===== config.mk =====
export PLATFORM = ihp-sg13g2
export DESIGN_NAME = cdc_tx_handshake
export DESIGN_NICKNAME = d
export VERILOG_FILES = /design/src/rtl/cdc_pkg.sv /design/src/rtl/toggle_sync.sv /design/src/rtl/cdc_tx_handshake.sv
export SDC_FILE = /design/constraint.sdc
export NUM_CORES = 1
export LEC_CHECK = 0
export BUFFER_PORTS_ARGS = -buffer_cell sg13g2_buf_4
export CELL_PAD_IN_SITES_DETAIL_PLACEMENT = 0
export CELL_PAD_IN_SITES_GLOBAL_PLACEMENT = 1
export CORE_MARGIN = 20
export CORE_UTILIZATION = 35
export DETAILED_ROUTE_END_ITERATION = 16
export GPL_TIMING_DRIVEN = 0
export HOLD_SLACK_MARGIN = 0.03
export PLACE_DENSITY = 0.75
export SLEW_MARGIN = 20
export SYNTH_ARGS = -nofsm -noshare
export SYNTH_HDL_FRONTEND = slang
export SYNTH_HIERARCHICAL = 1
export SYNTH_SLANG_ARGS = --single-unit

===== constraint.sdc =====
create_clock -name clka -period 1.6 [get_ports clka]
set_input_delay 0.16 -clock clka [delete_from_list [all_inputs] [get_ports clka]]
set_output_delay 0.16 -clock clka [all_outputs]
set_load 0.02 [all_outputs]

===== src/rtl/cdc_pkg.sv =====
// Shared types and helpers for the clka/destination handshake crossing.
// Used by cdc_tx_handshake (optional timeout via CDC_TX_TIMEOUT_EN) and
// by the destination-side receiver.
package cdc_pkg;

   typedef enum logic [1:0] {
      IDLE = 2'd0,
      LOAD = 2'd1,
      WAIT = 2'd2
   } cdc_state_e;

   localparam int SYNC_STAGES_DEF = 2;

   // Bits needed to hold values 0..v-1 (returns 0 for v <= 1)
   function automatic int clog2(input int v);
      int r;
      r = 0;
      for (int i = 0; i < 31; i++)
         if ((32'd1 << i) < v) r = i + 1;
      return r;
   endfunction

endpackage


===== src/rtl/toggle_sync.sv =====
// N-stage flop synchroniser for a level/toggle signal entering clk's domain.
module toggle_sync #(
   parameter int N = 2
) (
   input  logic clk,
   input  logic rst,
   input  logic d_i,
   output logic q_o
);

   logic [N-1:0] sync_q;

   // Shift the asynchronous input through N flops; cleared on rst
   always_ff @(posedge clk) begin
      if (rst) sync_q <= '0;
      else     sync_q <= {sync_q[N-2:0], d_i};
   end

   assign q_o = sync_q[N-1];

endmodule


===== src/rtl/cdc_tx_handshake.sv =====
// Source-domain end of a multi-bit toggle-handshake CDC.
// A word is captured onto bus_data, announced one cycle later by toggling
// req_tgl, and the next word is refused until the synchronised ack_tgl
// level matches req_tgl again.
// Optional: define CDC_TX_TIMEOUT_EN to add the sticky err_timeout output,
// set after TIMEOUT cycles spent waiting for an ack.
module cdc_tx_handshake
   import cdc_pkg::*;
#(
   parameter int SIZE        = 32,
   parameter int SYNC_STAGES = SYNC_STAGES_DEF,
   parameter int TIMEOUT     = 1024
) (
   input  logic            clka,
   input  logic            rsta,
   input  logic [SIZE-1:0] din,
   input  logic            din_valid,
   output logic            din_ready,
   output logic [SIZE-1:0] bus_data,
   output logic            req_tgl,
   input  logic            ack_tgl,
   output logic            done_p,
`ifdef CDC_TX_TIMEOUT_EN
   output logic            err_timeout,
`endif
   output logic            busy
);

   cdc_state_e      state_q;
   logic [SIZE-1:0] bus_data_q;
   logic            req_q;
   logic            ready_q;
   logic            done_q;
   logic            busy_q;
   logic            ack_s;

   // The only consumer of ack_tgl: everything else sees ack_s
   toggle_sync #(.N(SYNC_STAGES)) u_ack_sync (
      .clk (clka),
      .rst (rsta),
      .d_i (ack_tgl),
      .q_o (ack_s)
   );

   // Handshake FSM; all outputs registered. IDLE never looks at ack_s, so a
   // stale ack level left over from a reset cannot fake a completion.
   always_ff @(posedge clka) begin
      if (rsta) begin
         state_q    <= IDLE;
         bus_data_q <= '0;
         req_q      <= 1'b0;
         ready_q    <= 1'b1;
         done_q     <= 1'b0;
         busy_q     <= 1'b0;
      end else begin
         done_q <= 1'b0;
         case (state_q)
            IDLE: begin
               if (din_valid) begin
                  bus_data_q <= din;
                  state_q    <= LOAD;
                  ready_q    <= 1'b0;
                  busy_q     <= 1'b1;
               end
            end
            // bus_data has now been stable a full cycle; announce it
            LOAD: begin
               req_q   <= ~req_q;
               state_q <= WAIT;
            end
            // Level compare, so the 1-bit toggle may wrap forever
            WAIT: begin
               if (ack_s == req_q) begin
                  done_q  <= 1'b1;
                  state_q <= IDLE;
                  ready_q <= 1'b1;
                  busy_q  <= 1'b0;
               end
            end
            default: begin
               state_q <= IDLE;
               ready_q <= 1'b1;
               busy_q  <= 1'b0;
            end
         endcase
      end
   end

`ifdef CDC_TX_TIMEOUT_EN
   localparam int CW = clog2(TIMEOUT + 1);

   logic [CW-1:0] wait_cnt_q;
   logic          err_q;

   // Count WAIT cycles; flag (sticky until reset) once TIMEOUT have elapsed.
   // The transfer itself keeps waiting.
   always_ff @(posedge clka) begin
      if (rsta) begin
         wait_cnt_q <= '0;
         err_q      <= 1'b0;
      end else begin
         if (state_q == LOAD) begin
            wait_cnt_q <= '0;
         end else if (state_q == WAIT) begin
            if (wait_cnt_q != CW'(TIMEOUT)) wait_cnt_q <= wait_cnt_q + 1'b1;
            if (wait_cnt_q == CW'(TIMEOUT - 1)) err_q <= 1'b1;
         end
      end
   end

   assign err_timeout = err_q;
`endif

   assign din_ready = ready_q;
   assign bus_data  = bus_data_q;
   assign req_tgl   = req_q;
   assign done_p    = done_q;
   assign busy      = busy_q;

endmodule


After elaboration in Yosys (flattened, before gate mapping). Index checks and enable logic that the tools add are counted.

Flip-flop bits (word level): 40. Bits in latches: 0. Memory bits (writable): 0. ROM bits: 0. Input bits: 36. Output and inout bits: 36. Word-level logic and storage cells: 30. Memories: 0.

$add $sub $neg: 0. Multiply operators: 0. Divide/modulo/power cells: 0. Order comparisons: 0. Equality and inequality tests: 5. Shift-type cells: 0. Muxes and demuxes: 10. Bitwise operators: 3. Reductions and logical operators: 5.

Operators with widths (count): 1-bit one-hot mux with 3 select lines (2); 2-bit one-hot mux with 3 select lines (1); 1-bit 2-to-1 mux (5); 2-bit 2-to-1 mux (2); 2-bit != test, second input constant (2); 2-bit AND reduction (2); 1-bit NOT (3); 3-bit AND reduction (1); 2-bit by 1-bit equality test with 1-bit output, second input constant (1); 2-bit equality test, second input constant (1); 2-bit zero test (1); 2-bit OR reduction (1); 1-bit equality test (1).

Logic depth before layout (Yosys ltp). Gate-level depths: netlist of run 1.

Word-level depth: 3. Mapped depth: 5. Gate-level depth less buffers: 3.

Cells and area by module. The synthesis of run 1 kept the hierarchy.

By module, submodules not included: cdc_tx_handshake (times used 1, cells an instance 167, area each 3474.5 um^2, sequential area each 1861.6 um^2); toggle_sync (times used 1, cells an instance 5, area each 123.4 um^2, sequential area each 98.0 um^2).

Worst setup path after synthesis of run 1. OpenSTA, ideal clock, no wires.

Path type: register -> register. Start: register state_q[1]. End: register bus_data_q[0], in the netlist bus_data[0]. Setup time: 0.122 ns. Data arrival time: 0.682 ns. Data required time: 1.478 ns. Setup slack: 0.796 ns. Stages on the path, launching flop included: 6. Path buffers: 2. Period minus slack after synthesis: 0.804 ns. Cell sequence: dfrbpq_1 nor2_2 and2_2 buf_16 buf_16 mux2_1.

Word-level cells in the longest chain between the ends: 2.

Ends and longest elaborated chain: start, declared (line cdc_tx_handshake.sv:29) `cdc_state_e state_q;`; start signal, assigned (line cdc_tx_handshake.sv:49) `state_q <= IDLE;`; start signal, assigned (line cdc_tx_handshake.sv:61) `state_q <= LOAD;`; start signal, assigned (line cdc_tx_handshake.sv:69) `state_q <= WAIT;`; 2-bit zero test (line cdc_tx_handshake.sv:57) `case (state_q)`; 2-bit AND reduction (no source line); end signal, assigned (line cdc_tx_handshake.sv:60) `bus_data_q <= din;`; end, declared (line cdc_tx_handshake.sv:30) `logic [SIZE-1:0] bus_data_q;`.

No other way between the ends. A chain may end at the register's enable or synchronous reset.

Worst setup path after layout of run 1.
Start: register state_q[0]. End: register bus_data_q[14], in the netlist bus_data[14].

The elaborated chain is that of the path after synthesis.

==> flow_metrics.env, run 1 <==
export IMPL_fin_total_pwr_mw=2.26
export IMPL_ant_nets=0
export IMPL_htreeDepth=3
export IMPL_grt_max_degree=9
export IMPL_grtUsageTotal=0.0506
export IMPL_rsz0062_at_grt="no"
export IMPL_portBuffers=71
export IMPL_cp_common_cell="buf_16"
export IMPL_period_needed_ns=1.16
export IMPL_gp_congestion=0.508
export IMPL_netlist_instances=172
export IMPL_cts_root_buf="buf_4"
export IMPL_crit_buf_inv=3
export IMPL_synthFlopType="dfrbpq_1"
export IMPL_ys_ff_latch=40
export IMPL_hold_class="in -> reg"
export IMPL_power_density_nw_per_um2=440
export IMPL_wirelength_um=6950
export IMPL_wl_per_cell_um=23.1
export IMPL_diodes=0
export IMPL_syn_area_um2=3600
export IMPL_cp_cell_sequence="nor2_2 -> and2_2 -> buf_16 -> buf_16 -> buf_1 -> mux2_1"
export IMPL_syn2layout_area_growth_pct=42.4
export IMPL_yosysWarnings=4
export IMPL_ir_worst_vdd_uv=4730
export IMPL_drtPass1Iterations=4
export IMPL_drv_fanout=0
export IMPL_finalNetCount=339
export IMPL_fin_cells=301
export IMPL_cp_arrival_ns=1.27
export IMPL_drt_metal2_wl_um=3650
export IMPL_ys_types=21
export IMPL_drv_slew=0
export IMPL_dp_hpwl_um=5590
export IMPL_timing_setup_tns_ns=0
export IMPL_core_um2=9910
export IMPL_clock_latency_ns=0.23
export IMPL_final_area_um2=5120
export IMPL_grt_overflow_total=0
export IMPL_path_delay_family="buffers and inverters"
export IMPL_num_rows=26
export IMPL_netlist_top_cells_count="nor2b_1 (69), dfrbpq_1 (40), mux2_1 (28)"
export IMPL_clockBufferDepth=2
export IMPL_maxCapViolCount=0
export IMPL_cts_sinks=40
export IMPL_wl_metal3_um=3290
export IMPL_finalSetupViolations=0
export IMPL_synth_top_area_cell="dfrbpq_1"
export IMPL_max_freq_mhz=863
export IMPL_avgSynthCellArea_um2=20.9
export IMPL_drt_iter0_markers=51
export IMPL_die_h_um=141
export IMPL_crit_path_end_kind="flop"
export IMPL_skew_ns=0.00478
export IMPL_cts_resized=0
export IMPL_required_ns=1.71
export IMPL_critical_path_class="reg -> reg"
export IMPL_postCtsSetupBuffers=0
export IMPL_via_per_inst=4.58
export IMPL_cts_buffers=9
export IMPL_placedCellCount=291
export IMPL_grt_pass1_wl_um=10300
export IMPL_via_count=1379
export IMPL_remaining_drc_errors=0
export IMPL_layout_drive_gt1_share=0.309
export IMPL_cts_hold_buf=0
export IMPL_worstMarginPinSlew_ns=0.270
export IMPL_hold_violations=0
export IMPL_synth_seq_area_share=0.545
export IMPL_die_area_um2=20000
export IMPL_die_w_um=141
export IMPL_antenna_found_initial=0
export IMPL_place_area_um2=4980
export IMPL_critical_path_max_stage_delay_ns=0.23
export IMPL_p_leak_nw=339
export IMPL_grt_pass1_vias=1519
export IMPL_max_slew_margin=0.892
export IMPL_cts_clk_slew_worst_paths_ns=0.04
export IMPL_start_util=0.363
export IMPL_start_kind="flop"
export IMPL_finalCritPeriodShare=0.724
export IMPL_netlist_area_leader_share=0.545
export IMPL_tap_cells=0
export IMPL_synth_most_common_cell="nor2b_1"
export IMPL_wl_metal4_um=16
export IMPL_cp_slowest_cell="dfrbpq_1"
export IMPL_status="complete, no violations"
export IMPL_cts_tree="built"
export IMPL_io_pins=72
export IMPL_path_max_fanout=8
export IMPL_synth_area_leaders="dfrbpq_1 (54%), nor2b_1 (17%), mux2_1 (14%), buf_16 (5.0%), mux2_2 (2.2%)"
==> layer usage <==
layer,global-route usage,share of wire,vias up
Metal5,0,0,-
Metal4,0,0.0023,0
Metal3,0.0838,0.47,4
Metal2,0.123,0.52,567
Metal1,-,-,808
==> worst paths after layout <==
check / start / to / slack (ns) / cells past startpoint
setup / recovery: state_q[0]$_SDFFE_PP0P_ / bus_data[14]$_SDFFE_PP0P_ / 0.44 / 6
hold / removal: ack_tgl / u_ack_sync/sync_q[0]$_SDFF_PP0_ / 0.08 / 2
setup reg to reg: state_q[0]$_SDFFE_PP0P_ / bus_data[14]$_SDFFE_PP0P_ / 0.44 / 6
hold reg to reg: u_ack_sync/sync_q[0]$_SDFF_PP0_ / u_ack_sync/sync_q[1]$_SDFF_PP0_ / 0.26 / 1
==> worst register-to-register path: stages, from the launching register on <==
cell and delay, ns:
dfrbpq_1 0.23, nor2_2 0.07, and2_2 0.13, buf_16 0.09
buf_16 0.07, buf_1 0.23, mux2_1 0.23
==> cells by family (layout without fill, tap and decap cells) <==
| kind of cell | after synthesis | count (layout) | share of synthesized area |
|---|---|---|---|
| compound gates | 4 | 4 | 0.0121 |
| xor+xnor | 2 | 2 | 0.00807 |
| buf+inv | 14 | 105 | 0.0711 |
| flops | 40 | 40 | 0.545 |
| mux | 32 | 32 | 0.163 |
| other cells | 2 | 40 | 0.00403 |
| simple gates | 78 | 78 | 0.197 |
==> layout by cell type (no fill, tap or decap) <==
cell | Yosys | routed
mux2_1 | 28 | 28
and2_1 | 1 | 1
dfrbpq_1 | 40 | 40
buf_4 | 0 | 80
tiehi | 2 | 40
nor2_2 | 1 | 1
buf_1 | 5 | 15
and2_2 | 1 | 1
nor2b_1 | 69 | 69
nand2_1 | 1 | 1
a21oi_1 | 2 | 2
buf_16 | 4 | 4
dlygate4sd3_1 | 0 | 1
a221oi_1 | 1 | 1
inv_1 | 2 | 2
a22oi_1 | 1 | 1
buf_2 | 3 | 3
xor2_1 | 1 | 1
nor2_1 | 2 | 2
mux2_2 | 4 | 4
nor4_1 | 1 | 1
nor3_1 | 2 | 2
xnor2_1 | 1 | 1
==> stage by stage <==
step	setup slack (ns)	utilization	hold WS (ns)
after CTS	0.430	0.516	0.0446
after floorplan	0.796	-	0.213
final	0.441	0.517	0.0820
after global routing	0.362	0.517	0.0508
after detailed placement	0.439	0.502	0.251
after global placement	0.700	0.495	0.249
==> state kept, by name, indices dropped and copies added (netlist names) <==
signal and flops:
done_p 1, busy 1, req_tgl 1, bus_data 32, u_ack_sync/sync_q 2, state_q 2
din_ready 1
==> where the power goes <==
group / switching (mW) / internal [mW]
combinational: 0.136 / 0.233
sequential: 0.0244 / 1.43
clock: 0.223 / 0.206
total: 0.384 / 1.87
==> final cells by class <==
cell class / count / area (um2)
inverter: 2 / 10.9
fill: 556 / 4780
timing repair buffer: 82 / 1120
sequential: 40 / 1960
buffer: 12 / 245
multi-input combinational: 116 / 1370
tie: 40 / 290
clock buffer: 9 / 131
Note: power is estimated with default switching activity, not from simulation.
==> run 2: changes to the inputs <==
--- a/config.mk
+++ b/config.mk
@@ -5,15 +5,16 @@
 export SDC_FILE = /design/constraint.sdc
 export NUM_CORES = 1
 export LEC_CHECK = 0
+export ABC_AREA = 1
 export BUFFER_PORTS_ARGS = -buffer_cell sg13g2_buf_4
 export CELL_PAD_IN_SITES_DETAIL_PLACEMENT = 0
 export CELL_PAD_IN_SITES_GLOBAL_PLACEMENT = 1
 export CORE_MARGIN = 20
-export CORE_UTILIZATION = 35
+export CORE_UTILIZATION = 34
 export DETAILED_ROUTE_END_ITERATION = 16
 export GPL_TIMING_DRIVEN = 0
 export HOLD_SLACK_MARGIN = 0.03
-export PLACE_DENSITY = 0.75
+export PLACE_DENSITY = 0.8
 export SLEW_MARGIN = 20
 export SYNTH_ARGS = -nofsm -noshare
 export SYNTH_HDL_FRONTEND = slang
==> constraint.sdc (replaced) <==
create_clock -name clka -period 1 [get_ports clka]
set_input_delay 0.1 -clock clka [delete_from_list [all_inputs] [get_ports clka]]
set_output_delay 0.1 -clock clka [all_outputs]
set_load 0.02 [all_outputs]
==> run 2 against run 1 <==
  * Final area is 8.4% lower
  * Critical path depth is 2 higher
  * Global-route usage is 0.20 points higher
==> flow_metrics.env, run 2 <==
export IMPL_status="complete, no violations"
export IMPL_r2r_end="bus_data[5]$_SDFFE_PP0P_"
export IMPL_grt_pass1_vias=1527
export IMPL_portBuffers=71
export IMPL_cts_buffers=9
export IMPL_power_density_nw_per_um2=752
export IMPL_grt_overflow_total=0
export IMPL_n_fill_cell=509
export IMPL_period_needed_ns=0.919
export IMPL_yosysWarnings=4
export IMPL_synth_area_leaders="dfrbpq_1 (64%), a21oi_1 (10%), o21ai_1 (9.4%), inv_1 (6.0%), buf_4 (1.9%)"
export IMPL_largest_reg_flops=32
export IMPL_layout_drive_gt1_share=0.333
export IMPL_cts_sinks=40
export IMPL_max_freq_mhz=1090
export IMPL_wirelength_um=6570
export IMPL_avgSynthCellArea_um2=17.8
export IMPL_syn2layout_area_growth_pct=52.1
export IMPL_synth_top_area_cell="dfrbpq_1"
export IMPL_die_w_um=135
export IMPL_drv_slew=0
export IMPL_grt_use_metal4=0
export IMPL_fin_cells=306
export IMPL_cp_arrival_ns=1.02
export IMPL_holdPathEnd="bus_data[8]$_SDFFE_PP0P_"
export IMPL_worst_slack_ns=0.0813
export IMPL_use_metal3=0.0868
export IMPL_wl_per_cell_um=21.5
export IMPL_hold_class="in -> reg"
export IMPL_startpoint="state_q[1]$_SDFFE_PP0P_"
export IMPL_cts_clk_slew_worst_paths_ns=0.04
export IMPL_core_um2=8620
export IMPL_start_util=0.358
export IMPL_clock_latency_ns=0.22
export IMPL_preCtsSetupSlack_ns=-0.266
export IMPL_htreeDepth=3
export IMPL_hold_depth=3
export IMPL_finalNetCount=344
export IMPL_grtUsageTotal=0.0526
export IMPL_metal2_usage=0.128
export IMPL_start_kind="flop"
export IMPL_synth_seq_area_share=0.635
export IMPL_r2r_cells=8
export IMPL_ir_worst_vdd_uv=6660
export IMPL_tap_cells=0
export IMPL_holdCritStartpoint="din[8]"
export IMPL_netlist_area_leader_share=0.635
export IMPL_cp_slowest_cell="dfrbpq_2"
export IMPL_maxCapViolCount=0
export IMPL_netlist_instances=173
export IMPL_drv_fanout=0
export IMPL_synth_most_common_cell="dfrbpq_1"
export IMPL_placedCellCount=293
export IMPL_syn_area_um2=3080
export IMPL_io_pins=72
export IMPL_die_area_um2=18300
export IMPL_cts_root_buf="buf_4"
export IMPL_antenna_found_initial=0
export IMPL_r2r_start="state_q[1]$_SDFFE_PP0P_"
export IMPL_finalCritPeriodShare=0.919
export IMPL_via_per_inst=4.71
export IMPL_clockBufferDepth=2
export IMPL_ant_nets=0
export IMPL_hold_violations=0
export IMPL_remaining_drc_errors=0
export IMPL_final_common_cell="buf_4"
export IMPL_ys_ff_latch=40
export IMPL_critical_path_class="reg -> reg"
export IMPL_required_ns=1.10
export IMPL_via_count=1442
export IMPL_ys_types=19
export IMPL_synthFlopType="dfrbpq_1"
export IMPL_critical_path_max_stage_delay_ns=0.19
export IMPL_num_rows=24
export IMPL_path_max_fanout=8
export IMPL_gp_congestion=0.503
export IMPL_grt_busiest_layer="Metal2"
export IMPL_skew_ns=0.00225
export IMPL_drtPass1Iterations=4
export IMPL_most_common_layout_cells="buf_4 (86), tiehi (40), dfrbpq_1 (38), a21oi_1 (35), inv_1 (34)"
export IMPL_max_slew_margin=0.919
export IMPL_finalSetupViolations=0
export IMPL_drt_iter0_markers=77
export IMPL_worstMarginPinSlew_ns=0.203
export IMPL_die_h_um=135
export IMPL_crit_path_end_kind="flop"
export IMPL_grt_pass1_wl_um=10100
export IMPL_grt_max_degree=9
export IMPL_cp_cell_sequence="nor2_2 -> nand2_2 -> buf_4 -> buf_8 -> buf_8 -> buf_4 -> o21ai_1 -> a21oi_1"
export IMPL_reg2reg_slack_ns=0.08
export IMPL_p_leak_nw=275
export IMPL_dp_hpwl_um=5310
export IMPL_diodes=0
export IMPL_cts_tree="built"
export IMPL_netlist_top_cells_count="dfrbpq_1 (40), a21oi_1 (35), inv_1 (34)"
## run 2: cell count changes after synthesis, sizes merged, moves of 2 or more
cell / change
a21oi: +33
and2: -2
buf: -2
inv: +34
mux2: -32
nand2: +3
nand2b: +2
nor2: +3
nor2b: -67
o21ai: +32
## run 2: power by group
part / total (mW) / switching, mW / internal (mW)
Combinational: 0.517 / 0.248 / 0.270
Clock: 0.662 / 0.332 / 0.329
Sequential: 2.35 / 0.0409 / 2.31
## run 2: how the worst max path moves through the flow
stage	cells after the start	to	slack, ns
floorplan	6	bus_data[0]$_SDFFE_PP0P_	0.26
global placement	5	bus_data[10]$_SDFFE_PP0P_	0.18
detailed placement	8	bus_data[5]$_SDFFE_PP0P_	-0.27
CTS	8	bus_data[12]$_SDFFE_PP0P_	0.003
global route	8	bus_data[5]$_SDFFE_PP0P_	-0.0001
finish	8	bus_data[5]$_SDFFE_PP0P_	0.08
## run 2: layout make-up
type                            count  area [um2]  share of cell area
Buffer                             10         136              0.0290
Clock buffer                        9         131              0.0278
Inverter                           36         200              0.0425
Multi-Input combinational cell     85         778               0.166
Sequential cell                    40        1960               0.418
Tie cell                           40         290              0.0619
Timing Repair Buffer               86        1190               0.254
## run 2: cells by family (layout without fill, tap and decap cells)
| kind of cell | count (synthesis) | count (layout) | synth area share |
|---|---|---|---|
| compound gates | 67 | 67 | 0.197 |
| other cells | 2 | 40 | 0.00471 |
| flops | 40 | 40 | 0.635 |
| simple gates | 17 | 17 | 0.0494 |
| buf+inv | 46 | 141 | 0.109 |
| xor+xnor | 1 | 1 | 0.00471 |
## run 2: critical path, delay by kind of cell (launching register included)
kind / cells / cell delay [ns]
AOI/OAI and AO/OA: 2 / 0.15
buffers and inverters: 4 / 0.35
DFF: 1 / 0.19
and+or+nand+nor: 2 / 0.12
## run 2: metal layers
layer | up-vias | wire length (um) | share of wire
Metal4 | 0 | 77 | 0.012
Metal1 | 815 | - | -
Metal3 | 12 | 3050 | 0.46
Metal5 | - | 0 | 0
Metal2 | 615 | 3440 | 0.52
## run 2: timing repair
action                     4_1_cts  5_1_grt
gates resized for setup         10        3
hold buffers                     2        0
setup buffers                    0        2
pin swaps                        0        1
hold endpoints to repair         2        0
setup endpoints to repair       32       25
## run 2: through the flow
stage               hold slack [ns]  instance area, um2   util  setup TNS (ns)  total power, mW
CTS                          0.0690                4660  0.541               0             3.56
floorplan                     0.153                3360      -               0             2.59
finish                       0.0826                4690  0.544               0             3.53
global placement              0.238                4390  0.509               0             2.85
global route                 0.0598                4690  0.544       -0.000135             3.67
detailed placement            0.242                4470  0.519           -6.30             2.87
==> run 3: changes to the inputs <==
--- a/config.mk
+++ b/config.mk
@@ -5,16 +5,15 @@
 export SDC_FILE = /design/constraint.sdc
 export NUM_CORES = 1
 export LEC_CHECK = 0
-export ABC_AREA = 1
 export BUFFER_PORTS_ARGS = -buffer_cell sg13g2_buf_4
 export CELL_PAD_IN_SITES_DETAIL_PLACEMENT = 0
 export CELL_PAD_IN_SITES_GLOBAL_PLACEMENT = 1
 export CORE_MARGIN = 20
-export CORE_UTILIZATION = 34
+export CORE_UTILIZATION = 35
 export DETAILED_ROUTE_END_ITERATION = 16
 export GPL_TIMING_DRIVEN = 0
 export HOLD_SLACK_MARGIN = 0.03
-export PLACE_DENSITY = 0.8
+export PLACE_DENSITY = 0.77
 export SLEW_MARGIN = 20
 export SYNTH_ARGS = -nofsm -noshare
 export SYNTH_HDL_FRONTEND = slang
==> run 3 against run 2 <==
  * Power rose by 3.0%
  * Clock power grew 3.5%
  * First-iteration DRC count shrank 51%
  * Clock skew up 0.0029 ns
  * Critical path depth down 2
  * Register-to-register slack about the same
  * Sequential power hardly changed
  * Flip-flop and latch count did not move
  * Wire length up 9.7%
  * Worst hold slack improved by 0.026 ns
  * Critical path type unchanged
  * Largest cell class unchanged
  * Largest power group unchanged
==> flow_metrics.env, run 3 (same netlist as run 1, synthesis figures left out) <==
export IMPL_cts_sinks=40
export IMPL_wl_metal3_um=3100
export IMPL_via_count=1372
export IMPL_htreeDepth=3
export IMPL_holdCritStartpoint="din_valid"
export IMPL_cp_arrival_ns=1.02
export IMPL_cts_root_buf="buf_4"
export IMPL_grt_overflow_total=0
export IMPL_dp_hpwl_um=5800
export IMPL_cts_tree="built"
export IMPL_num_rows=26
export IMPL_timing_setup_tns_ns=0
export IMPL_power_frac_seq=0.642
export IMPL_remaining_drc_errors=0
export IMPL_p_int_mw=3.02
export IMPL_preCtsSetupSlack_ns=-0.143
export IMPL_cp_slowest_cell="dfrbpq_2"
export IMPL_r2r_start="state_q[1]$_SDFFE_PP0P_"
export IMPL_core_um2=9910
export IMPL_grt_max_degree=9
export IMPL_io_pins=72
export IMPL_required_ns=1.11
export IMPL_finalNetCount=341
export IMPL_diodes=0
export IMPL_gp_congestion=0.511
export IMPL_r2r_cells=6
export IMPL_max_freq_mhz=1100
export IMPL_r2r_end="bus_data[12]$_SDFFE_PP0P_"
export IMPL_p_leak_nw=331
export IMPL_period_needed_ns=0.909
export IMPL_tap_cells=0
export IMPL_fin_total_pwr_mw=3.63
export IMPL_finalSetupViolations=0
export IMPL_hold_violations=0
export IMPL_reg2reg_slack_ns=0.09
export IMPL_clkPwrFrac=0.188
export IMPL_hold_class="in -> reg"
export IMPL_drt_metal2_wl_um=4090
export IMPL_drt_iter0_markers=38
export IMPL_holdPathEnd="busy$_SDFFE_PP0P_"
export IMPL_syn2layout_area_growth_pct=44.5
export IMPL_multi_input_area_um2=1370
export IMPL_largest_reg_flops=32
export IMPL_start_kind="flop"
export IMPL_max_slew_margin=0.924
export IMPL_finalCritPeriodShare=0.909
export IMPL_skew_ns=0.00514
export IMPL_n_fill_cell=575
export IMPL_grt_pass1_vias=1630
export IMPL_clockBufferDepth=2
export IMPL_die_w_um=141
export IMPL_worstMarginPinSlew_ns=0.191
export IMPL_wirelength_um=7210
export IMPL_swShare=0.169
export IMPL_drv_slew=0
export IMPL_placedCellCount=291
export IMPL_clock_latency_ns=0.23
export IMPL_critical_path_max_stage_delay_ns=0.21
export IMPL_critical_path_class="reg -> reg"
export IMPL_final_common_cell="buf_4"
export IMPL_power_density_nw_per_um2=698
export IMPL_via_per_inst=4.53
export IMPL_rsz0062_at_grt="no"
export IMPL_wl_metal4_um=16
export IMPL_drv_fanout=0
export IMPL_status="complete, no violations"
export IMPL_portBuffers=71
export IMPL_start_util=0.363
export IMPL_cts_buffers=9
export IMPL_power_frac_comb=0.169
export IMPL_grtUsageTotal=0.0524
export IMPL_p_sw_uw=615
export IMPL_die_area_um2=20000
export IMPL_most_common_layout_cells="buf_4 (80), nor2b_1 (69), tiehi (40), dfrbpq_1 (38), mux2_1 (28)"
export IMPL_antenna_found_initial=0
export IMPL_crit_path_end_kind="flop"
export IMPL_cts_clk_slew_worst_paths_ns=0.04
export IMPL_grt_pass1_wl_um=11000
export IMPL_die_h_um=141
export IMPL_cp_common_cell="buf_16"
export IMPL_maxCapViolCount=0
export IMPL_drtPass1Iterations=3
export IMPL_hold_depth=3
export IMPL_ir_worst_vdd_uv=6520
export IMPL_ant_nets=0
export IMPL_worst_slack_ns=0.0910
export IMPL_cp_cell_sequence="nor2_2 -> and2_2 -> buf_16 -> buf_16 -> buf_8 -> mux2_1"
export IMPL_wl_per_cell_um=23.8
export IMPL_seq_area_um2=1960
export IMPL_path_max_fanout=8
export IMPL_layout_drive_gt1_share=0.323
export IMPL_fin_cells=303
-- run 3: cell type report --
class / count / area share
clock buffers: 9 / 0.0251
tie cells: 40 / 0.0558
multi-input cells: 116 / 0.263
repair buffers: 84 / 0.229
inverters: 2 / 0.00209
plain buffers: 12 / 0.0471
flip-flops and latches: 40 / 0.378
-- run 3: per-stage QoR --
step	hold WS, ns	area [um2]	utilization
after floorplan	0.153	3870	-
final	0.109	5200	0.525
after global placement	0.233	4900	0.495
after global routing	0.0927	5200	0.525
after CTS	0.0973	5160	0.521
after detailed placement	0.238	4980	0.502
-- run 3: power by group through the flow --
| stage | registers [mW] | logic, mW | clock network, mW |
|---|---|---|---|
| floorplan | 2.41 | 0.295 | 0 |
| global placement | 2.36 | 0.583 | 0 |
| detailed placement | 2.36 | 0.600 | 0 |
| CTS | 2.33 | 0.613 | 0.722 |
| global route | 2.34 | 0.663 | 0.766 |
| finish | 2.33 | 0.615 | 0.685 |
-- run 3: repair_timing --
item,4_1_cts,5_1_grt
setup buffers,0,1
endpoints found under the setup margin,24,24
hold buffers,2,0
gates resized for setup,7,4
endpoints found under the hold margin,2,0
-- run 3: how the worst max path moves through the flow --
stage / start / endpoint / slack (ns) / cells past startpoint
floorplan: state_q[1]$_SDFFE_PP0P_ / bus_data[0]$_SDFFE_PP0P_ / 0.20 / 5
global placement: state_q[0]$_SDFFE_PP0P_ / bus_data[26]$_SDFFE_PP0P_ / 0.13 / 5
detailed placement: state_q[0]$_SDFFE_PP0P_ / bus_data[24]$_SDFFE_PP0P_ / -0.14 / 6
CTS: state_q[1]$_SDFFE_PP0P_ / bus_data[26]$_SDFFE_PP0P_ / 0.005 / 6
global route: state_q[1]$_SDFFE_PP0P_ / bus_data[5]$_SDFFE_PP0P_ / 0.04 / 6
finish: state_q[1]$_SDFFE_PP0P_ / bus_data[12]$_SDFFE_PP0P_ / 0.09 / 6
-- run 3: critical path, delay by kind of cell, from the launching register on --
kind                   cells  cell delay [ns]
multiplexers               1             0.15
flip-flops                 1             0.21
buffers and inverters      3             0.24
AND/OR/NAND/NOR            2             0.20
-- run 3: routing by layer --
| layer | global-route usage | up-vias | share of wire |
|---|---|---|---|
| Metal5 | 0 | - | 0 |
| Metal1 | - | 811 | - |
| Metal3 | 0.0819 | 4 | 0.43 |
| Metal4 | 0 | 0 | 0.0022 |
| Metal2 | 0.134 | 557 | 0.57 |
